## src/rtl/mac_sched_pkg.sv

```systemverilog
// Shared definitions for the MAC bank scheduler: owner FSM encoding,
// default job lengths / DSP latency, and layer index constants.
package mac_sched_pkg;

    // Owner of the shared DSP group (IDLE/CONV/FC1) or transition in progress.
    typedef enum logic [1:0] {
        IDLE  = 2'd0,
        CONV  = 2'd1,
        FC1   = 2'd2,
        DRAIN = 2'd3
    } owner_state_e;

    localparam int MAC_LAT_DEF   = 3;
    localparam int CONV1_LEN_DEF = 25;
    localparam int CONV2_LEN_DEF = 25;
    localparam int FC1_LEN_DEF   = 400;
    localparam int FC2_LEN_DEF   = 120;
    localparam int FC3_LEN_DEF   = 84;
    localparam int CNT_W_DEF     = 9;

    localparam int NUM_LAYERS = 5;
    localparam int L_CONV1    = 0;
    localparam int L_CONV2    = 1;
    localparam int L_FC1      = 2;
    localparam int L_FC2      = 3;
    localparam int L_FC3      = 4;

    // Width of a counter that must reach lat-1 (at least one bit).
    function automatic int drain_w(input int lat);
        return (lat > 1) ? $clog2(lat) : 1;
    endfunction

endpackage

```

## src/rtl/mac_job_seq.sv

```systemverilog
// Per-layer job sequencer: counts 0..len-1 while feeding, flags the first
// (clear/grant) and last feed cycles, and delays the last-feed flag by
// MAC_LAT cycles to produce the done pulse when the bank P output is final.
module mac_job_seq
    import mac_sched_pkg::*;
#(
    parameter int MAC_LAT = MAC_LAT_DEF,
    parameter int CNT_W   = CNT_W_DEF
) (
    input  logic             clk,
    input  logic             rst_n,
    input  logic             start,
    input  logic [CNT_W-1:0] len,
    output logic             feed,
    output logic             clr,
    output logic             last,
    output logic             done,
    output logic             busy
);

    logic             active_q, active_d;
    logic [CNT_W-1:0] cnt_q, cnt_d;
    logic [MAC_LAT-1:0] dl_q, dl_d;

    assign feed = active_q;
    assign clr  = active_q && (cnt_q == '0);
    assign last = active_q && (cnt_q == (len - CNT_W'(1)));
    assign done = dl_q[MAC_LAT-1];
    assign busy = active_q | (|dl_q);

    // Job counter: a start (even on the last feed cycle) restarts at zero with no bubble.
    always_comb begin
        active_d = active_q;
        cnt_d    = cnt_q;
        if (start) begin
            active_d = 1'b1;
            cnt_d    = '0;
        end else if (last) begin
            active_d = 1'b0;
            cnt_d    = '0;
        end else if (active_q) begin
            cnt_d = cnt_q + CNT_W'(1);
        end
    end

    // Done delay line: the last-feed flag travels MAC_LAT stages to match the DSP pipe.
    always_comb begin
        dl_d    = '0;
        dl_d[0] = last;
        for (int i = 1; i < MAC_LAT; i++) begin
            dl_d[i] = dl_q[i-1];
        end
    end

    // State registers; reset drops any in-flight job and its pending done.
    always_ff @(posedge clk or negedge rst_n) begin
        if (!rst_n) begin
            active_q <= 1'b0;
            cnt_q    <= '0;
            dl_q     <= '0;
        end else begin
            active_q <= active_d;
            cnt_q    <= cnt_d;
            dl_q     <= dl_d;
        end
    end

endmodule

```

## src/rtl/mac_share_ctrl.sv

```systemverilog
// Shared DSP MAC bank scheduler. Arbitrates the shared DSP group between the
// conv side (conv1+conv2, concurrent) and fc1 with round-robin on contention,
// drives the bank sel, and sequences all five layers through mac_job_seq.
// Build option: MAC_SHARE_NODRAIN_EN skips the MAC_LAT drain on a side switch.
module mac_share_ctrl
    import mac_sched_pkg::*;
#(
    parameter int MAC_LAT   = MAC_LAT_DEF,
    parameter int CONV1_LEN = CONV1_LEN_DEF,
    parameter int CONV2_LEN = CONV2_LEN_DEF,
    parameter int FC1_LEN   = FC1_LEN_DEF,
    parameter int FC2_LEN   = FC2_LEN_DEF,
    parameter int FC3_LEN   = FC3_LEN_DEF,
    parameter int CNT_W     = CNT_W_DEF
) (
    input  logic clk,
    input  logic rst_n,
    input  logic conv1_req,
    input  logic conv2_req,
    input  logic fc1_req,
    input  logic fc2_req,
    input  logic fc3_req,
    output logic conv1_gnt,
    output logic conv2_gnt,
    output logic fc1_gnt,
    output logic fc2_gnt,
    output logic fc3_gnt,
    output logic conv1_feed,
    output logic conv2_feed,
    output logic fc1_feed,
    output logic fc2_feed,
    output logic fc3_feed,
    output logic conv1_clr,
    output logic conv2_clr,
    output logic fc1_clr,
    output logic fc2_clr,
    output logic fc3_clr,
    output logic conv1_done,
    output logic conv2_done,
    output logic fc1_done,
    output logic fc2_done,
    output logic fc3_done,
    output logic sel,
    output logic busy
);

    localparam int DRW = drain_w(MAC_LAT);

    logic [NUM_LAYERS-1:0] req_v, start_v, feed_v, clr_v, last_v, done_v, busy_v;
    logic [CNT_W-1:0]      len_v [NUM_LAYERS];
    logic [NUM_LAYERS-1:0] free_v;

    owner_state_e   state_q, state_d;
    logic           sel_q, sel_d;
    logic [DRW-1:0] drain_cnt_q, drain_cnt_d;

    logic conv_req, fc1_wait, conv_cont, fc1_cont, do_switch;

    assign req_v = {fc3_req, fc2_req, fc1_req, conv2_req, conv1_req};

    assign len_v[L_CONV1] = CNT_W'(CONV1_LEN);
    assign len_v[L_CONV2] = CNT_W'(CONV2_LEN);
    assign len_v[L_FC1]   = CNT_W'(FC1_LEN);
    assign len_v[L_FC2]   = CNT_W'(FC2_LEN);
    assign len_v[L_FC3]   = CNT_W'(FC3_LEN);

    genvar gi;
    generate
        for (gi = 0; gi < NUM_LAYERS; gi++) begin : g_seq
            mac_job_seq #(
                .MAC_LAT (MAC_LAT),
                .CNT_W   (CNT_W)
            ) u_seq (
                .clk   (clk),
                .rst_n (rst_n),
                .start (start_v[gi]),
                .len   (len_v[gi]),
                .feed  (feed_v[gi]),
                .clr   (clr_v[gi]),
                .last  (last_v[gi]),
                .done  (done_v[gi]),
                .busy  (busy_v[gi])
            );
        end
    endgenerate

    // A layer can take a new job next cycle when idle or on its final feed cycle.
    assign free_v = ~feed_v | last_v;

    assign conv_req  = req_v[L_CONV1] | req_v[L_CONV2];
    assign fc1_wait  = req_v[L_FC1];
    // A job on that side is still feeding after this cycle.
    assign conv_cont = (feed_v[L_CONV1] & ~last_v[L_CONV1]) |
                       (feed_v[L_CONV2] & ~last_v[L_CONV2]);
    assign fc1_cont  = feed_v[L_FC1] & ~last_v[L_FC1];

    // Owner FSM next state, grant decisions and sel; fc2/fc3 are never arbitrated.
    always_comb begin
        state_d     = state_q;
        sel_d       = sel_q;
        drain_cnt_d = drain_cnt_q;
        do_switch   = 1'b0;
        start_v     = '0;
        start_v[L_FC2] = req_v[L_FC2] & free_v[L_FC2];
        start_v[L_FC3] = req_v[L_FC3] & free_v[L_FC3];

        case (state_q)
            IDLE: begin
                if (sel_q) begin
                    if (conv_req) begin
                        start_v[L_CONV1] = req_v[L_CONV1] & free_v[L_CONV1];
                        start_v[L_CONV2] = req_v[L_CONV2] & free_v[L_CONV2];
                        state_d = CONV;
                    end else if (fc1_wait) begin
                        do_switch = 1'b1;
                    end
                end else begin
                    if (fc1_wait) begin
                        start_v[L_FC1] = free_v[L_FC1];
                        state_d = FC1;
                    end else if (conv_req) begin
                        do_switch = 1'b1;
                    end
                end
            end
            CONV: begin
                // fc1 waiting: no new conv grants, hand over once conv feeding ends.
                if (fc1_wait) begin
                    if (!conv_cont) do_switch = 1'b1;
                end else begin
                    start_v[L_CONV1] = req_v[L_CONV1] & free_v[L_CONV1];
                    start_v[L_CONV2] = req_v[L_CONV2] & free_v[L_CONV2];
                    if (!conv_cont && !start_v[L_CONV1] && !start_v[L_CONV2])
                        state_d = IDLE;
                end
            end
            FC1: begin
                if (conv_req) begin
                    if (!fc1_cont) do_switch = 1'b1;
                end else begin
                    start_v[L_FC1] = fc1_wait & free_v[L_FC1];
                    if (!fc1_cont && !start_v[L_FC1])
                        state_d = IDLE;
                end
            end
            DRAIN: begin
                // sel already points at the new owner; grant it on the last drain cycle.
                if (drain_cnt_q == DRW'(MAC_LAT - 1)) begin
                    if (sel_q && conv_req) begin
                        start_v[L_CONV1] = req_v[L_CONV1];
                        start_v[L_CONV2] = req_v[L_CONV2];
                        state_d = CONV;
                    end else if (!sel_q && fc1_wait) begin
                        start_v[L_FC1] = 1'b1;
                        state_d = FC1;
                    end else begin
                        state_d = IDLE;
                    end
                end else begin
                    drain_cnt_d = drain_cnt_q + DRW'(1);
                end
            end
            default: state_d = IDLE;
        endcase

        if (do_switch) begin
            sel_d = ~sel_q;
`ifdef MAC_SHARE_NODRAIN_EN
            state_d = sel_q ? FC1 : CONV;
`else
            state_d     = DRAIN;
            drain_cnt_d = '0;
`endif
        end
    end

    // Owner FSM registers; sel resets to conv ownership.
    always_ff @(posedge clk or negedge rst_n) begin
        if (!rst_n) begin
            state_q     <= IDLE;
            sel_q       <= 1'b1;
            drain_cnt_q <= '0;
        end else begin
            state_q     <= state_d;
            sel_q       <= sel_d;
            drain_cnt_q <= drain_cnt_d;
        end
    end

    assign sel  = sel_q;
    assign busy = |busy_v;

    assign conv1_gnt  = clr_v[L_CONV1];
    assign conv2_gnt  = clr_v[L_CONV2];
    assign fc1_gnt    = clr_v[L_FC1];
    assign fc2_gnt    = clr_v[L_FC2];
    assign fc3_gnt    = clr_v[L_FC3];
    assign conv1_clr  = clr_v[L_CONV1];
    assign conv2_clr  = clr_v[L_CONV2];
    assign fc1_clr    = clr_v[L_FC1];
    assign fc2_clr    = clr_v[L_FC2];
    assign fc3_clr    = clr_v[L_FC3];
    assign conv1_feed = feed_v[L_CONV1];
    assign conv2_feed = feed_v[L_CONV2];
    assign fc1_feed   = feed_v[L_FC1];
    assign fc2_feed   = feed_v[L_FC2];
    assign fc3_feed   = feed_v[L_FC3];
    assign conv1_done = done_v[L_CONV1];
    assign conv2_done = done_v[L_CONV2];
    assign fc1_done   = done_v[L_FC1];
    assign fc2_done   = done_v[L_FC2];
    assign fc3_done   = done_v[L_FC3];

endmodule
```

## config.mk

```make
export PLATFORM = ihp-sg13g2
export DESIGN_NAME = mac_share_ctrl
export DESIGN_NICKNAME = d
export VERILOG_FILES = /design/src/rtl/mac_sched_pkg.sv /design/src/rtl/mac_job_seq.sv /design/src/rtl/mac_share_ctrl.sv
export SDC_FILE = /design/constraint.sdc
export NUM_CORES = 1
export LEC_CHECK = 0
export ABC_AREA = 1
export BUFFER_PORTS_ARGS = -buffer_cell sg13g2_buf_2
export CAP_MARGIN = 20
export CORE_UTILIZATION = 45
export CTS_BUF_LIST = sg13g2_buf_4 sg13g2_buf_8
export CTS_CLUSTER_SIZE = 6
export DETAILED_ROUTE_END_ITERATION = 7
export GPL_TIMING_DRIVEN = 0
export HOLD_SLACK_MARGIN = 0.05
export PLACE_DENSITY = 0.75
export SLEW_MARGIN = 15
export SYNTH_ARGS = -nofsm -noshare
export SYNTH_HDL_FRONTEND = slang
export SYNTH_SLANG_ARGS = --single-unit
```

## constraint.sdc

```tcl
create_clock -name clk -period 1.7 [get_ports clk]
set_input_delay 0.34 -clock clk [delete_from_list [all_inputs] [get_ports clk]]
set_output_delay 0.34 -clock clk [all_outputs]
set_load 0.02 [all_outputs]
```

* Yosys cells after proc, flatten, opt, wreduce, memory -nomap -nowiden *
Cells that the tools add are included.

word-level totals
  bits in registers = 70
  latch bits = 0
  RAM bits = 0
  ROM bits = 0
  bits of input ports = 7
  output and inout port bits = 22
  logic and storage cells = 170
  memories = 0

operators by class
  $add $sub $neg = 6
  multipliers = 0
  div/mod/pow operators = 0
  $lt $le $gt $ge = 0
  eq/ne operators = 17
  shift-type cells = 0
  mux-type cells = 62
  bitwise gates (word level) = 21
  reduce and logical (&&, ||, !) cells = 46

operators with widths
  cell                                                  number
  two-way mux 9 bit                                     15
  adder 9 x 1 -> 9 bit (second input constant)          5
  logical NOT 9 bit                                     5
  two-way mux 2 bit                                     18
  two-way mux 1 bit                                     24
  equality test 9 x 5 -> 1 bit (second input constant)  2
  equality test 9 x 7 -> 1 bit (second input constant)  2
  logical AND 1 bit                                     15
  inequality test 3 bit (second input constant)         5
  nonzero test 3 bit                                    5
  OR reduction 3 bit                                    5
  nonzero test 2 bit                                    6
  equality test 9 bit (second input constant)           1
  bitwise AND 1 bit                                     8
  inequality test 4 bit (second input constant)         2
  case mux 2 bit (4 select lines)                       1
  bitwise OR 1 bit                                      7
  AND reduction 7 bit                                   1
  equality test 2 bit (second input constant)           3
  logical NOT 1 bit                                     6
  case mux 1 bit (3 select lines)                       2
  case mux 2 bit (3 select lines)                       1
  inverter 5 bit                                        1
  bitwise OR 5 bit                                      1
  other kinds (8)                                       11

* Logic depth before layout (Yosys ltp) *
Gate-level depths: netlist (run 1).

  depth in word-level cells = 12
  depth in mapped cells = 12
  mapped depth without buffers = 11

* Cells and area by module *
Synthesis (run 1) repeated with hierarchy kept, for this count alone.

second synthesis, totals
  cells, all modules = 716
  area total of the unflattened synthesis = 8888.7 µm²

modules (own cells, without submodules)
  module          instances  cells an instance  area an instance (µm²)  seq. area each (µm²)
  mac_job_seq     5          125                1584.0                  636.9
  mac_share_ctrl  1          91                 968.8                   244.9

* Worst setup path after synthesis (run 1) *
Ideal clock, no wire load.

  kind = register to output
  from = register g_seq[0].u_seq.active_q
  to = output port conv1_gnt
  arrival = 1.035 ns
  required time = 1.360 ns
  setup slack = 0.325 ns
  cell stages (with the launch flop) = 7
  path buffers = 2
  cell sequence = dfrbpq_1 > buf_16 > inv_8 > nor2_2 > nand2_2 > nor4_1 > buf_1

on the way
  longest elaborated chain between the ends = 1

RTL lines
  element                   line                  text
  start: declaration        mac_job_seq.sv:21     logic active_q, active_d;
  start signal: assignment  mac_job_seq.sv:62     active_q <= active_d;
  logical AND 1 bit         mac_job_seq.sv:26     assign clr = active_q && (cnt_q == '0);
  end: declaration          mac_share_ctrl.sv:23  output logic conv1_gnt,

No other way between the ends.

* Final worst setup path (run 1) *
Ends and elaborated chain as after synthesis.

==> results.md, run 1 <==
- Post-CTS Hold Buffers: 0
- Metal2 Wirelength: 5.591 mm
- Port Buffers: 28
- First-pass GRT wire length: 16.86 mm
- CTS buffer count: 17
- Setup TNS: 0 ns
- Post-Syn Area: 6418 um^2
- Sequential-to-total area share from yosys stat: 0.5344
- Die W: 154.4 um
- Root buf cell: buf_4
- Most frequent cell after synthesis: dfrbpq_1
- Worst hold path startpoint: conv1_req
- Max-fanout violation count: 1
- Type of origin of the critical path: flop
- Initial Util: 0.4601
- Drt pass-1 iters: 4
- PD cells: 816.0 nW/um^2
- Num tapcells: 0
- Slew Viols, Final: 0
- Largest cells by area after synthesis: dfrbpq_1, nand2_1, nor2_1
- Worst Skew: 0.003080 ns
- Nets: 479
- Critical path arrival: ~1.2 ns
- GR peak layer: Metal2
- Worst-path fanout max: 8
- Avg Vias per Cell: 5.942
- Rows: 31
- Fin. Hold Viols: 0
- Main synth FF type: dfrbpq_1
- Max_cap viols: 0
- Final period utilization: 0.9202
- Failing checks: max-fanout violations
- Post-synth top area share: 0.5344
- Highest clock rate: 639.3 MHz
- Final wirelength: 9.989 mm
- Vias in the first global route: 2,839
- Worst min path class: in -> reg
- Routed length on Metal3: 4.195 mm
- Metal3 usage: 0.09215
- Worst path slowest cell: dfrbpq_2
- CTS Sinks: 70
- TritonCTS clock tree: built
- Crit path from: g_seq[0].u_seq.feed
- Post-route ant nets: 0
- Metal4 Track Usage GR: 0
- Initial antenna violation count: 0
- Final core occ: 0.5203
- Worst Path Buf+Inv: 5
- RSZ-0062 raised after global routing: false
- Routed length on Metal4: 201 um
- Status: finished with violations
- WL/cell: 20.81 um
- Slew HR: 0.9037
- Gr usage total: 0.06104
- CP Class: reg -> out
- Seq cells post-synth: 70
- Largest area contributor in the synthesized netlist: dfrbpq_1
- CP top delay family: buffers and inverters
- Slew @ Worst Pin: about 0.24 ns
- Die Height: 154.4 um
- Standby leakage power: ~460 nW
- Starting DRT DRC Count: 152
- R2R Path Start: g_seq[1].u_seq.feed
- Post-Syn Nets: 418
- Fraction of layout cells with a size suffix above 1: 0.1854
- GRT Metal2 Usage: 0.1600
- Largest net degree at the start of global routing: 17
- Syn Inst Count: around 410
- CP max stage delay: approximately 0.21 ns
- Critical Path, Cell by Cell: buf_16, buf_8, inv_8, nor2_2, nand2_2, nor4_2, buf_1, buf_2
- Core ar.: 13,950 um^2
- Hold slack: 0.1900 ns
- Max VDD drop: 0.01177 V
- Fin crit period: about 1.6 ns
- Antenna Cells: 0
- Clk buf depth: 2
- Post-synth top cells: dfrbpq_1, nand2_1, inv_1
- Worst EP required: about 1.4 ns
- CTS HTree Levels: 4
- DIE AREA: 23,850 um^2
- YS warnings: 1
- Final setup viols: 0
- Post-Syn Area per Cell: ~16 um^2
- Crit. End Element: output port
- Synth cell types: 32
- Setup bufs post-CTS: 0
- I/O pin total: 29
- Clock-pin slew on the worst setup and hold paths: approximately 0.030 ns
- Area added between synthesis and finish: 13.09%
- Final Wtd Congestion: 0.4604
- Clock Latency Late Sink: 0.33 ns
- Placed wire-length estimate: 7.521 mm
- Routed via count: approximately 2,900
- Aggregate global routing overflow: 0
- DRC Markers: 0
worst reg2reg max path, delay by kind of cell (launching register included):
kind                      cells  stage delay (ns)
buffers and inverters         1             0.08
xor gates and xnor gates      1             0.11
and+or+nand+nor               7             0.66
DFF                           1             0.29
cell type report:
class | count | area, um^2
buffer | 7 | 105.2
clock buffer | 17 | 391.9
clock inverter | 10 | 54.43
fill | 777 | 6692
inverter | 61 | 359.3
multi-input combinational | 273 | 2542
sequential | 70 | 3431
timing repair buffer | 42 | 373.8
per-layer routing:
layer	vias to the layer above	part of all wire
Metal2	1281	0.56
Metal4	0	0.020
Metal1	1522	-
Metal5	-	0
Metal3	49	0.42
power by group:
part / internal [mW] / total [mW] / switching [mW]
clock: 0.726 / 1.19 / 0.465
combinational: 0.614 / 1.41 / 0.791
sequential: 3.02 / 3.32 / 0.302
total: 4.36 / 5.92 / 1.56
sequential cells by signal (all words and copies together) (netlist names):
signal and flops:
g_seq.u_seq.feed 5, sel 1, g_seq.u_seq.dl_q 15, g_seq.u_seq.cnt_q 45
drain_cnt_q 2, state_q 2
timing repair:
item,in CTS,in global routing
pin swaps,0,1
gates resized for setup,2,5
setup endpoints to repair,2,4
cell families after synthesis:
group / synth area share
DFF: 0.5344
xor gates and xnor gates: 0.03393
AOI/OAI and AO/OA: 0.06077
buffers and inverters: 0.07238
and+or+nand+nor: 0.2986
cells in the final DEF, fill, tap and decap left out, drive strengths merged:
master	instances
nand3	20
nor2	57
or2	1
a21o	1
nor3	29
nand2	72
o21ai	18
xor2	4
a221oi	1
a21oi	19
nor4	11
dfrbpq	70
and3	4
or4	1
inv	71
buf	66
and2	2
nor2b	5
nand2b	7
xnor2	11
nand4	6
a22oi	2
nand3b	2
path summary, 6_finish.rpt:
| check | to | slack (ns) | cells past startpoint |
|---|---|---|---|
| worst max-delay path | conv1_gnt | 0.14 | 8 |
| worst min-delay path | g_seq[0].u_seq.cnt_q[0] | 0.19 | 2 |
| worst max register to register | sel | 0.44 | 9 |
| worst min register to register | g_seq[1].u_seq.dl_q[1] | 0.21 | 0 |
| max in group asynchronous | g_seq[2].u_seq.dl_q[1] | 0.57 | 6 |
| min in group asynchronous | g_seq[1].u_seq.dl_q[1] | 0.33 | 2 |
through the flow:
stage / std cells / power (mW) / instance area (um^2) / setup WS, ns
floorplan: 411 / 4.378 / 6418 / 0.3254
global route: 480 / 6.273 / 7258 / 0.03469
detailed placement: 453 / 4.720 / 6773 / 0.1721
global placement: 439 / 4.645 / 6672 / 0.2531
finish: 480 / 5.922 / 7258 / 0.1357
CTS: 480 / 5.929 / 7232 / 0.01168
Note: power is estimated with default switching activity, not from simulation.
==> run 2: changes to the inputs <==
--- a/config.mk
+++ b/config.mk
@@ -14,7 +14,7 @@
 export DETAILED_ROUTE_END_ITERATION = 7
 export GPL_TIMING_DRIVEN = 0
 export HOLD_SLACK_MARGIN = 0.05
-export PLACE_DENSITY = 0.75
+export SKIP_LAST_GASP = 1
 export SLEW_MARGIN = 15
 export SYNTH_ARGS = -nofsm -noshare
 export SYNTH_HDL_FRONTEND = slang
==> results.md, run 2 (synthesis gave the netlist of run 1 again) <==
- Logic pwr share: 0.235
- Slew HR: 0.9047
- DIE AREA: between 20,000 and 25,000 um^2
- Fin. Hold Viols: 0
- Clock network power share: 0.201
- Clock Latency Late Sink: ~0.34 ns
- Vias in the first global route: 2,772
- Gr usage total: 0.06058
- Slew @ Worst Pin: approximately 0.24 ns
- Root buf cell: buf_4
- Clk buf depth: 2
- CTS buffer count: 17
- Design Power: 5.902 mW
- RSZ-0062 raised after global routing: true
- Max-fanout violation count: 1
- Avg Vias per Cell: about 5.8
- Initial antenna violation count: 0
- Initial Util: 0.4601
- Slew Viols, Final: 0
- Type of origin of the critical path: flop
- PD cells: 815.8 nW/um^2
- Status: finished with violations
- Final setup viols: 0
- CP Class: reg -> out
- Die Height: 154.4 um
- Internal power: 4.357 mW
- Routed via count: 2,784
- Max_cap viols: 0
- Post-route ant nets: 0
- R2R Setup Slk: approximately 0.46 ns
- First-pass GRT wire length: 16.70 mm
- I/O pin total: 29
- Max VDD drop: 0.01402 V
- Final wirelength: around 9.9 mm
- Reg power frac: 0.564
- Net Sw Power: 1.544 mW
- Final period utilization: 0.9519
- Core ar.: 13,950 um^2
- Worst Skew: slightly above 0.009 ns
- Placed cell areas: about 6800 um^2
- Largest Register: g_seq.u_seq.cnt_q
- Highest clock rate: 617.9 MHz
- Final Wtd Congestion: ~0.45
- Worst min path class: in -> reg
- Switching Share: 0.2617
- Aggregate global routing overflow: 0
- Num tapcells: 0
- Worst EP required: 1.36 ns
- Standby leakage power: 457.4 nW
- WL/cell: 20.70 um
- DRC Markers: 0
- Drt pass-1 iters: 4
- Worst-path fanout max: 8
- Crit. End Element: output port
- Critical path arrival: 1.28 ns
- CTS Sinks: 70
- Number of flip-flops in the largest register: between 40 and 50
- Most frequent cells in the layout: dfrbpq_1, inv_1, nand2_1, nor2_1, buf_2
- CTS HTree Levels: 4
- Port Buffers: 28
- Design area: between 7000 and 8000 um^2
- Largest net degree at the start of global routing: 17
- Area added between synthesis and finish: 12.72%
- Rows: 31
- Nets: roughly 480
- Fraction of layout cells with a size suffix above 1: 0.1837
- Fin crit period: 1.618 ns
- Commonest non-fill, non-tap cell in the layout: dfrbpq_1
- Antenna Cells: 0
- Die W: 154.4 um
- Starting DRT DRC Count: 98
- TritonCTS clock tree: built
- Clock-pin slew on the worst setup and hold paths: about 0.03 ns
- Failing checks: max-fanout violations
- Placed wire-length estimate: 7.521 mm
- Layout filler cell count: 814
-- run 2: cell type report --
cell class	count	area, um^2	share of cell area
inverter	61	359.3	0.04966
sequential	70	3431	0.4743
multi-input combinational	273	2535	0.3504
timing repair buffer	41	357.4	0.04941
clock buffer	17	391.9	0.05418
clock inverter	10	54.43	0.007524
buffer	7	105.2	0.01455
-- run 2: final timing paths --
path                                           endpoint  cells after the start                    from
worst max register to register  g_seq[0].u_seq.cnt_q[7]                     13     g_seq[0].u_seq.feed
worst max-delay path                          conv1_gnt                      8     g_seq[0].u_seq.feed
worst min-delay path            g_seq[0].u_seq.cnt_q[0]                      2               conv1_req
worst min register to register   g_seq[1].u_seq.dl_q[1]                      0  g_seq[1].u_seq.dl_q[0]
max in group asynchronous       g_seq[4].u_seq.cnt_q[0]                      4                   rst_n
min in group asynchronous           g_seq[3].u_seq.feed                      2                   rst_n
-- run 2: routing by layer --
layer	track usage	routed length, um	up-vias
Metal1	-	-	1513
Metal2	0.1537	5390	1242
Metal3	0.09539	4385	29
Metal4	0	139	0
Metal5	0	0	-
-- run 2: worst max-delay path, stage by stage, from the launching register on --
cell and delay (ns):
dfrbpq_2 0.21, buf_16 0.08, buf_4 0.12, inv_8 0.04, nor2_2 0.05, nand2_2 0.07
nor4_2 0.17, buf_1 0.11, buf_2 0.09
-- run 2: repair_timing --
| action | CTS | global route |
|---|---|---|
| setup buffers | 0 | 0 |
| endpoints found under the setup margin | 2 | 4 |
| gates resized for setup | 2 | 3 |
| pin swaps | 0 | 1 |
| hold endpoints to repair | 0 | 0 |
| hold buffers | 0 | 0 |
-- run 2: stage by stage --
step | TNS [ns] | cells | util | hold WS, ns | setup WS (ns)
5_1_grt | -0.01344 | 479 | 0.5186 | 0.1756 | -0.01344
2_1_floorplan | 0 | 411 | - | 0.1928 | 0.3254
3_5_place_dp | 0 | 452 | 0.4850 | 0.1969 | 0.1939
6_report | 0 | 479 | 0.5186 | 0.1822 | 0.08169
4_1_cts | 0 | 479 | 0.5180 | 0.1782 | 0.006334
3_3_place_gp | 0 | 439 | 0.4783 | 0.1983 | 0.2274
-- run 2: power groups by stage --
stage,logic (mW),registers (mW),clock network [mW]
2_1_floorplan,1.10,3.28,0
3_3_place_gp,1.32,3.34,0
3_5_place_dp,1.38,3.35,0
4_1_cts,1.38,3.33,1.22
5_1_grt,1.58,3.39,1.29
6_report,1.39,3.33,1.19
